**src/rtl/video_timing_gen_pkg.sv**
```systemverilog
// Shared raster constants and coordinate type.
// Default 640x480 timing plus derived start/total values.
package video_timing_gen_pkg;

  localparam int CORDW  = 12;

  localparam int HRES   = 640;
  localparam int H_FP   = 16;
  localparam int H_SYNC = 96;
  localparam int H_BP   = 48;

  localparam int VRES   = 480;
  localparam int V_FP   = 10;
  localparam int V_SYNC = 2;
  localparam int V_BP   = 33;

  localparam int H_STA  = -(H_FP + H_SYNC + H_BP);
  localparam int V_STA  = -(V_FP + V_SYNC + V_BP);
  localparam int H_TOT  = HRES + H_FP + H_SYNC + H_BP;
  localparam int V_TOT  = VRES + V_FP + V_SYNC + V_BP;

  typedef logic signed [CORDW-1:0] coord_t;

endpackage

```
**src/rtl/video_timing_gen.sv**
```systemverilog
// Raster timing: signed hpos/vpos, syncs, de, line/frame strobes.
// Ports: pixel_clk, rst_n in; hpos,vpos,hsync,vsync,de,lsync,fsync,frame_cnt out.
module video_timing_gen #(
  parameter int   H_RES  = video_timing_gen_pkg::HRES,
  parameter int   H_FP   = video_timing_gen_pkg::H_FP,
  parameter int   H_SYNC = video_timing_gen_pkg::H_SYNC,
  parameter int   H_BP   = video_timing_gen_pkg::H_BP,
  parameter int   V_RES  = video_timing_gen_pkg::VRES,
  parameter int   V_FP   = video_timing_gen_pkg::V_FP,
  parameter int   V_SYNC = video_timing_gen_pkg::V_SYNC,
  parameter int   V_BP   = video_timing_gen_pkg::V_BP,
  parameter logic H_POL  = 1'b0,
  parameter logic V_POL  = 1'b0
) (
  input  logic                                       pixel_clk,
  input  logic                                       rst_n,
  output logic signed [video_timing_gen_pkg::CORDW-1:0] hpos,
  output logic signed [video_timing_gen_pkg::CORDW-1:0] vpos,
  output logic                                       hsync,
  output logic                                       vsync,
  output logic                                       de,
  output logic                                       lsync,
  output logic                                       fsync,
  output logic [15:0]                                frame_cnt
);
  import video_timing_gen_pkg::*;

  localparam coord_t H_START = coord_t'(-(H_FP + H_SYNC + H_BP));
  localparam coord_t V_START = coord_t'(-(V_FP + V_SYNC + V_BP));
  localparam coord_t H_LAST  = coord_t'(H_RES - 1);
  localparam coord_t V_LAST  = coord_t'(V_RES - 1);
  localparam coord_t HS_BEG  = coord_t'(-(H_SYNC + H_BP));
  localparam coord_t HS_END  = coord_t'(-H_BP - 1);
  localparam coord_t VS_BEG  = coord_t'(-(V_SYNC + V_BP));
  localparam coord_t VS_END  = coord_t'(-V_BP - 1);

  if (H_RES + H_FP + H_SYNC + H_BP > 2047) begin : g_hchk
    $error("horizontal total exceeds signed coordinate range");
  end
  if (V_RES + V_FP + V_SYNC + V_BP > 2047) begin : g_vchk
    $error("vertical total exceeds signed coordinate range");
  end

  coord_t h_nxt;
  coord_t v_nxt;
  logic   wrap_f;

  always_comb begin
    h_nxt  = hpos + coord_t'(1);
    v_nxt  = vpos;
    wrap_f = 1'b0;
    if (hpos == H_LAST) begin
      h_nxt = H_START;
      if (vpos == V_LAST) begin
        v_nxt  = V_START;
        wrap_f = 1'b1;
      end else begin
        v_nxt = vpos + coord_t'(1);
      end
    end
  end

  // Flags decode the next-state counters so they line up
  // with the coordinates registered on the same edge.
  always_ff @(posedge pixel_clk or negedge rst_n) begin
    if (!rst_n) begin
      hpos      <= H_START;
      vpos      <= V_START;
      hsync     <= ~H_POL;
      vsync     <= ~V_POL;
      de        <= 1'b0;
      lsync     <= 1'b0;
      fsync     <= 1'b0;
      frame_cnt <= 16'd0;
    end else begin
      hpos      <= h_nxt;
      vpos      <= v_nxt;
      hsync     <= (h_nxt >= HS_BEG && h_nxt <= HS_END)
                   ? H_POL : ~H_POL;
      vsync     <= (v_nxt >= VS_BEG && v_nxt <= VS_END)
                   ? V_POL : ~V_POL;
      de        <= !h_nxt[CORDW-1] && !v_nxt[CORDW-1];
      lsync     <= (h_nxt == H_START);
      fsync     <= wrap_f;
      frame_cnt <= frame_cnt + {15'd0, wrap_f};
    end
  end

endmodule

```
**config.mk**
```make
export PLATFORM = ihp-sg13g2
export DESIGN_NAME = video_timing_gen
export DESIGN_NICKNAME = d
export VERILOG_FILES = /design/src/rtl/video_timing_gen_pkg.sv /design/src/rtl/video_timing_gen.sv
export SDC_FILE = /design/constraint.sdc
export NUM_CORES = 1
export LEC_CHECK = 0
export ABC_AREA = 1
export BUFFER_PORTS_ARGS = -buffer_cell sg13g2_buf_2
export CAP_MARGIN = 25
export CORE_ASPECT_RATIO = 1.5
export CORE_MARGIN = 25
export CORE_UTILIZATION = 50
export CTS_CLUSTER_DIAMETER = 60
export CTS_CLUSTER_SIZE = 8
export DETAILED_ROUTE_END_ITERATION = 8
export PLACE_DENSITY = 0.8
export SLEW_MARGIN = 20
export SYNTH_ARGS = -nofsm -noshare
export SYNTH_HDL_FRONTEND = slang
export SYNTH_SLANG_ARGS = --single-unit
```
**constraint.sdc**
```tcl
create_clock -name pixel_clk -period 2.7 [get_ports pixel_clk]
set_input_delay 0.54 -clock pixel_clk [delete_from_list [all_inputs] [get_ports pixel_clk]]
set_output_delay 0.54 -clock pixel_clk [all_outputs]
set_load 0.05 [all_outputs]
```
## Yosys cells after proc, flatten, opt, wreduce, memory -nomap -nowiden

Cells that the tools add are included.

| operators by class | value |
|---|---|
| equality and inequality tests | 3 |
| muxes and demuxes | 7 |
| $lt $le $gt $ge | 4 |
| reductions and logical operators | 5 |
| $add $sub $neg | 3 |

Operator list:

| kind | count |
|---|---|
| $mux 12 | 3 |
| $add 12x2->12 const B | 2 |
| $le 12x7->1 const B | 2 |
| $add 16x1->16 | 1 |
| $eq 12x10->1 const B | 1 |
| $eq 12x11->1 const B | 1 |
| $eq 12x9->1 const B | 1 |
| $ge 12x7->1 const B | 1 |
| $ge 12x9->1 const B | 1 |
| $mux 1 | 4 |
| $logic_and 1x1->1 | 3 |
| $logic_not 1->1 | 2 |

| word-level totals | value |
|---|---|
| output and inout port bits | 45 |
| register bits after elaboration | 45 |

## Depth between registers and ports, before layout

Gate-level depths: netlist of the first run.

| logic depth | value |
|---|---|
| depth in word-level cells | 6 |
| depth in mapped cells | 16 |

## Least setup slack after synthesis of the first run

No wires, ideal clock.

| timing | value |
|---|---|
| path kind | reg2reg |
| start point | register hpos[0] (netlist name) |
| end point | register de |
| path buffers | 0 |
| period minus slack after synthesis | 2.260 ns |
| setup slack | 0.440 ns |
| arrival time | 2.143 ns |
| cell stages (with the launch flop) | 16 |
| required time | 2.583 ns |
| path through | dfrbpq_1 nand2_2 nor2_2 nand4_1 nor2_2 nand3_1 nor2b_2 nand3_1 nor2_2 nand3_1 nand2b_2 nand2b_2 nor2_2 nor2_1 nor3_2 and2_1 |

| between the ends | value |
|---|---|
| word-level cells in the longest chain between the ends | 4 |
| elaborated cells between the ends (all ways) | 7 |

RTL lines:

| item | line | text |
|---|---|---|
| from (decl) | video_timing_gen.sv:17 | `output logic signed [video_timing_gen_pkg::CORDW-1:0] hpos,` |
| from (signal assigned) | video_timing_gen.sv:76 | `hpos <= h_nxt;` |
| $add 12x2->12 / $eq 12x11->1 (equally long branches) | video_timing_gen.sv:49, video_timing_gen.sv:52 |  |
| $mux 12 | video_timing_gen.sv:52 | `if (hpos == H_LAST) begin` |
| $logic_not 1->1 | video_timing_gen.sv:82 | `de <= !h_nxt[CORDW-1] && !v_nxt[CORDW-1];` |
| $logic_and 1x1->1 (*) | video_timing_gen.sv:82 |  |
| to (signal assigned) | video_timing_gen.sv:82 |  |
| to (decl) | video_timing_gen.sv:21 | `output logic de,` |

Every way passes the cells marked *; elsewhere a longest branch is shown, timed or not.

## Worst setup path in the final report of the first run

| timing | value |
|---|---|
| start point | register hpos[0] (netlist name) |
| end point | register frame_cnt[15] |

| between the ends | value |
|---|---|
| word-level cells in the longest chain between the ends | 3 |

RTL lines:

| item | line | text |
|---|---|---|
| $eq 12x11->1 | video_timing_gen.sv:52 |  |
| $mux 1 | video_timing_gen.sv:52 |  |
| via wrap_f | video_timing_gen.sv:46 | `logic wrap_f;` |
| $add 16x1->16 | video_timing_gen.sv:85 | `frame_cnt <= frame_cnt + {15'd0, wrap_f};` |
| to (signal assigned) | video_timing_gen.sv:85 |  |
| to (decl) | video_timing_gen.sv:24 | `output logic [15:0] frame_cnt` |

The timed path passes the listed nets, and every way through them passes these cells.

==> results of run 1 <==
area by class of cell:
class | count | area (µm²)
fill | 394 | 2752
sequential | 45 | 2205
multi-input combinational | 137 | 1366
timing repair buffer | 54 | 475.4
inverter | 47 | 255.8
clock buffer | 9 | 130.6
clock inverter | 3 | 16.33
worst max-delay path by stage:
stage	from	endpoint	slack, ps	cells after the start
3_3_place_gp	hpos[0]	frame_cnt[15]	570	12
5_1_grt	hpos[0]	de	250	15
4_1_cts	hpos[0]	frame_cnt[15]	470	13
2_1_floorplan	hpos[0]	de	440	15
6_report	hpos[0]	frame_cnt[15]	500	12
3_5_place_dp	hpos[0]	frame_cnt[15]	480	13
power by group:
part           switching [mW]  internal [mW]
Clock                   0.134          0.126
Sequential                  0          0.887
Combinational         0.00817        0.00169
Total                   0.142           1.01
cell usage after synthesis, types with 3 or more instances:
library cell / count
nand4_1: 4
nand3_1: 16
nor2_2: 4
nor2_1: 18
nor3_1: 9
nor4_1: 4
xnor2_1: 16
xor2_1: 7
o21ai_1: 3
dfrbpq_1: 45
a21oi_1: 9
and2_1: 3
nand2_1: 28
inv_1: 47
nor3_2: 4
sequential cells by signal (all words and copies together) (netlist names):
name,cells
hpos,12
fsync,1
vpos,12
frame_cnt,16
hsync,1
lsync,1
vsync,1
de,1
critical path, cell delays in order (launching register included):
cell and delay, ps:
dfrbpq_1 240, nand2_2 90, nor2_2 120, nand4_1 280, nor3_2 130, nand4_1 170
nor3_1 180, nand4_1 200, nor3_2 160, nand3_1 210, nor3_2 150, nand3_1 100
nand2_1 50
stage by stage:
stage,cells,setup slack [ps]
floorplan,229,440.4
global placement,283,568.0
detailed placement,283,483.2
CTS,295,474.6
global route,295,251.7
finish,295,500.5
kinds of logic after synthesis:
| family | synth area share |
|---|---|
| AOI/OAI and AO/OA | 0.03460 |
| xor gates and xnor gates | 0.08725 |
| buffers and inverters | 0.06686 |
| DFF | 0.5761 |
| and+or+nand+nor | 0.2352 |
metal layers:
metal   GRT usage  vias to the layer above  share of wire
Metal3    0.07489                       22           0.42
Metal1          -                      883              -
Metal2     0.1428                      667           0.56
Metal5          0                        -              0
Metal4          0                        0          0.017
==> reports/results.ini, run 1 <==
[route]
dr.first_iter.drc_count = 125
vias_per_cell = 5.329
wl_metal4_um = 113
first_pass_iters = 4
post-route-drc-count = 0
routed_wl_mm = 6.576
wirelength_metal2_mm = 3.708
final_antenna_net_count = 0
wl_metal3_mm = 2.754
via_count = 1572
wire_per_inst_um = 22.29

[global_routing]
grt_pass1_vias = 1662
grt_max_degree = 9
grt_antenna_before_repair = 0
grtUsageTotal = 0.05255
grt_pass1_wl_mm = 10.57
grt_remaining_overflow = 0

[clock_network]
clock_sinks = 45
clk_pin_slew_ps = 40
ctsResizeCount = 0
root_buffer = buf_4
cts.hold.buffers_added = 0
clk_path_buf_depth = 2
cts-buffers-inserted = 9
cts_tree = done
insertion_delay_ps = 220
cts_max_level = 3
postCtsSetupBuffers = 0

[die]
start_util = 0.5314
ios = 47
core_area_um2 = 7201
die_y_um = 157.1
n_tap_cell = 0
rows = 27
fp.dieW_um = 121.4
dieArea_um2 = 19080

[synth]
synth.top_cell.area_share = 0.5761
synth.distinct_cells = 24
syn-instance-count = 229
yosysSeqAreaShare = 0.5761
yosys.area.top_type = dfrbpq_1
synth_area_um2 = 3827
synth_area_per_cell_um2 = 16.71
ys.flop_type = dfrbpq_1
yosys-top-cells-area = dfrbpq_1 58%, inv_1 6.7%, xnor2_1 6.1%
syn_nets = 231
yosysWarnings = 1
ys_ff_latch = 45

[pwr]
irDropWorstVdd_mv = 2.384
total_power_mw = 1.156
p_leak_nw = 190.3
powerDensity_nw_per_um2 = 259.9

[worst_setup_path]
arrival_ps = 2300
rrSetupSlack_ps = 500
cp_max_fo = 5
reg2regPathDepth = 12
critPathKind = flop to flop
end_kind = flop
start_kind = flop
timing.rr.start = hpos[0]
crit_required_ps = 2810
worstReg2RegEnd = frame_cnt[15]

[timing]
fin_hold_ws_ps = 296.6
worst_clock_skew_ps = 3.425
finalSetupViolations = 0
min_period_ps = 2199
tightestPinTransition_ps = 287.8
timing.fmax_mhz = 454.7
slew_headroom = 0.8852
drv_slew = 0
rsz0062_at_grt = no
hold_viol = 0
final_min_period_over_clock_period = 0.8146
tns_ps = 0
drv_fanout = 0

[final_layout]
final_cell_mix = 50 x inv_1, 46 x buf_2, 45 x dfrbpq_1
final_nets = 296
layout-drive-gt1-share = 0.2305
final_common_cell = inv_1
finalInstanceArea_um2 = 4449
area_growth_pct = 16.26
diodes = 0
fin_util = 0.6178

[job]
max_cap_violations = 0

[place]
port_buffers = 46
dpl_cell_area_um2 = 4302
gp_congestion = 0.5328
dp_hpwl_mm = 5.476

[worst_hold_path]
hold_end = frame_cnt[3]
worstHoldPathCells = 1
hp-start = frame_cnt[3]
min_path_type = flop to flop

[outcome]
status = finished, final reports clean

Power figures use the tool's default switching activity.
==> run 2, diff against run 1 <==
ABC_AREA = 0   (was 1)
clock period = 2.28 ns   (was 2.7 ns; I/O delays follow)
==> reports/results.ini, run 2 <==
[global_routing]
grt_pass1_vias = 1680
grtUsageTotal = 0.04978
grt_remaining_overflow = 0
grt_pass1_wl_mm = 10.88
grt_antenna_before_repair = 0
grt_max_degree = 9

[final_layout]
final_cell_mix = 48 x buf_2, 45 x dfrbpq_1, 28 x inv_1
diodes = 0
largest_reg_flops = 16
layout-drive-gt1-share = 0.2199
final_nets = 292
final_common_cell = buf_2
reg_top3 = frame_cnt x16, hpos x12, vpos x12
regMostFlops = frame_cnt
area_growth_pct = 15.21

[route]
wire_per_inst_um = 24.42
wirelength_metal2_mm = 4.021
vias_per_cell = 5.983
final_antenna_net_count = 0
post-route-drc-count = 0
wl_metal3_mm = 2.895
wl_metal4_um = 189
first_pass_iters = 4
dr.first_iter.drc_count = 124
via_count = 1741
routed_wl_mm = 7.105

[clock_network]
clock_sinks = 45
cts.hold.buffers_added = 0
cts-buffers-inserted = 9
ctsResizeCount = 0
clk_path_buf_depth = 2
root_buffer = buf_4
clk_pin_slew_ps = 40
insertion_delay_ps = 230
cts_tree = done
cts_max_level = 3
postCtsSetupBuffers = 0

[worst_setup_path]
max_stage_delay_ps = 370
worstReg2RegEnd = vsync
rrSetupSlack_ps = 520
crit_required_ps = 2360
arrival_ps = 1840
end_kind = flop
timing.rr.start = hpos[0]
start_kind = flop
reg2regPathDepth = 6
setup.worst_path.start = hpos[0]
cp_max_fo = 7
critPathKind = flop to flop
cpMaxStageDelayCell = nand4_1
path_cells = and4_1 > nand4_1 > nor4_2 > buf_1 > a21oi_1 > nor4_1
endpoint = vsync

[timing]
finalSetupViolations = 0
tns_ps = 0
tightestPinTransition_ps = 408.6
drv_fanout = 0
drv_slew = 0
timing.fmax_mhz = 569.1
hold_viol = 0
final_min_period_over_clock_period = 0.7706
worst_clock_skew_ps = 6.913
min_period_ps = 1757
rsz0062_at_grt = no
slew_headroom = 0.8370

[pwr]
swShare = 0.1299
power.switching_mw = 0.1793
total_power_mw = 1.380
powerDensity_nw_per_um2 = 298.1
comb_power_share = 0.009
irDropWorstVdd_mv = 1.379
pwr-share-clk = 0.230
internal_power_mw = 1.201
p_leak_nw = 213.7
seqPwrFrac = 0.760

[synth]
synth_most_common_cell = dfrbpq_1
ys_top_cells_by_count = 45 x dfrbpq_1, 27 x xnor2_1, 25 x inv_1
synth_mux_area_frac = 0.009029
syn_nets = 226
ys_ff_latch = 45
yosys.area.top_type = dfrbpq_1
syn-instance-count = 224
yosys.area_share.xor_xnor = 0.1120
synth.top_cell.area_share = 0.5485
synth_compound_area_frac = 0.05372
yosys-top-cells-area = dfrbpq_1 55%, xnor2_1 9.8%, inv_1 3.4%
yosysSeqAreaShare = 0.5485
yosysWarnings = 1
synth_comb_area_leader = simple AND/OR/NAND/NOR gates
synthSimpleGateAreaFrac = 0.2284
ys.flop_type = dfrbpq_1
synth_area_um2 = 4019
synth_area_per_cell_um2 = 17.94
synth.distinct_cells = 28

[die]
ios = 47
rows = 28
core_area_um2 = 7671
start_util = 0.5239
dieArea_um2 = 19690
n_tap_cell = 0
fp.dieW_um = 123.2
die_y_um = 159.8

[worst_hold_path]
min_path_type = flop to flop
hp-start = frame_cnt[15]

[job]
max_cap_violations = 0

[place]
gp_congestion = 0.5010
port_buffers = 46
dp_hpwl_mm = 5.652

[outcome]
status = finished, final reports clean

## run 2: power by group through the flow
| stage | Sequential, mW | Combinational, mW | Clock, mW |
|---|---|---|---|
| 6_report | 1.05 | 0.0130 | 0.318 |
| 5_1_grt | 1.05 | 0.0148 | 0.351 |
| 4_1_cts | 1.05 | 0.0135 | 0.327 |
| 3_5_place_dp | 1.06 | 0.0134 | 0 |
| 3_3_place_gp | 1.06 | 0.0129 | 0 |
| 2_1_floorplan | 1.06 | 0.0000219 | 0 |
## run 2: area by class of cell
cell class / instances / area, µm²
clock buffers: 9 / 130.6
repair buffers: 60 / 522.5
inverters: 25 / 136.1
fillers: 398 / 3041
clock inverters: 3 / 16.33
multi-input cells: 149 / 1620
flip-flops and latches: 45 / 2205
## run 2: critical path, delay by kind of cell, from the launching register on
kind / cells / cell delay [ps]
buf+inv: 1 / 210
simple gates: 4 / 1070
flops: 1 / 260
compound gates: 1 / 60
## run 2: metrics by stage
step / area (µm²) / hold slack (ps) / utilization / cells / setup WS, ps
after floorplan: 4019 / 280.2 / - / 224 / 727.9
after global placement: 4483 / 271.5 / 0.5844 / 279 / 617.1
after detailed placement: 4483 / 274.1 / 0.5844 / 279 / 549.0
after CTS: 4630 / 286.4 / 0.6036 / 291 / 531.8
after global routing: 4630 / 303.4 / 0.6036 / 291 / 333.4
final: 4630 / 280.1 / 0.6036 / 291 / 523.0
## run 2: logic make-up (layout without fill, tap and decap cells)
kind of cell,after synthesis,in the layout
simple gates,93,93
buf+inv,30,97
xor+xnor,31,31
mux,2,2
flops,45,45
compound gates,23,23
## run 2: worst min path at each step
| stage | endpoint | slack [ps] | cells past startpoint |
|---|---|---|---|
| after global placement | frame_cnt[15] | 270 | 1 |
| after detailed placement | frame_cnt[15] | 270 | 1 |
| after CTS | frame_cnt[15] | 290 | 1 |
| after floorplan | vpos[6] | 280 | 1 |
| after global routing | frame_cnt[15] | 300 | 1 |
| final | frame_cnt[15] | 280 | 1 |
## run 2: metal layers
metal | part of all wire | vias to the layer above | GRT usage
Metal1 | - | 930 | -
Metal2 | 0.57 | 778 | 0.1386
Metal3 | 0.41 | 33 | 0.06880
Metal4 | 0.027 | 0 | 0
Metal5 | 0 | - | 0
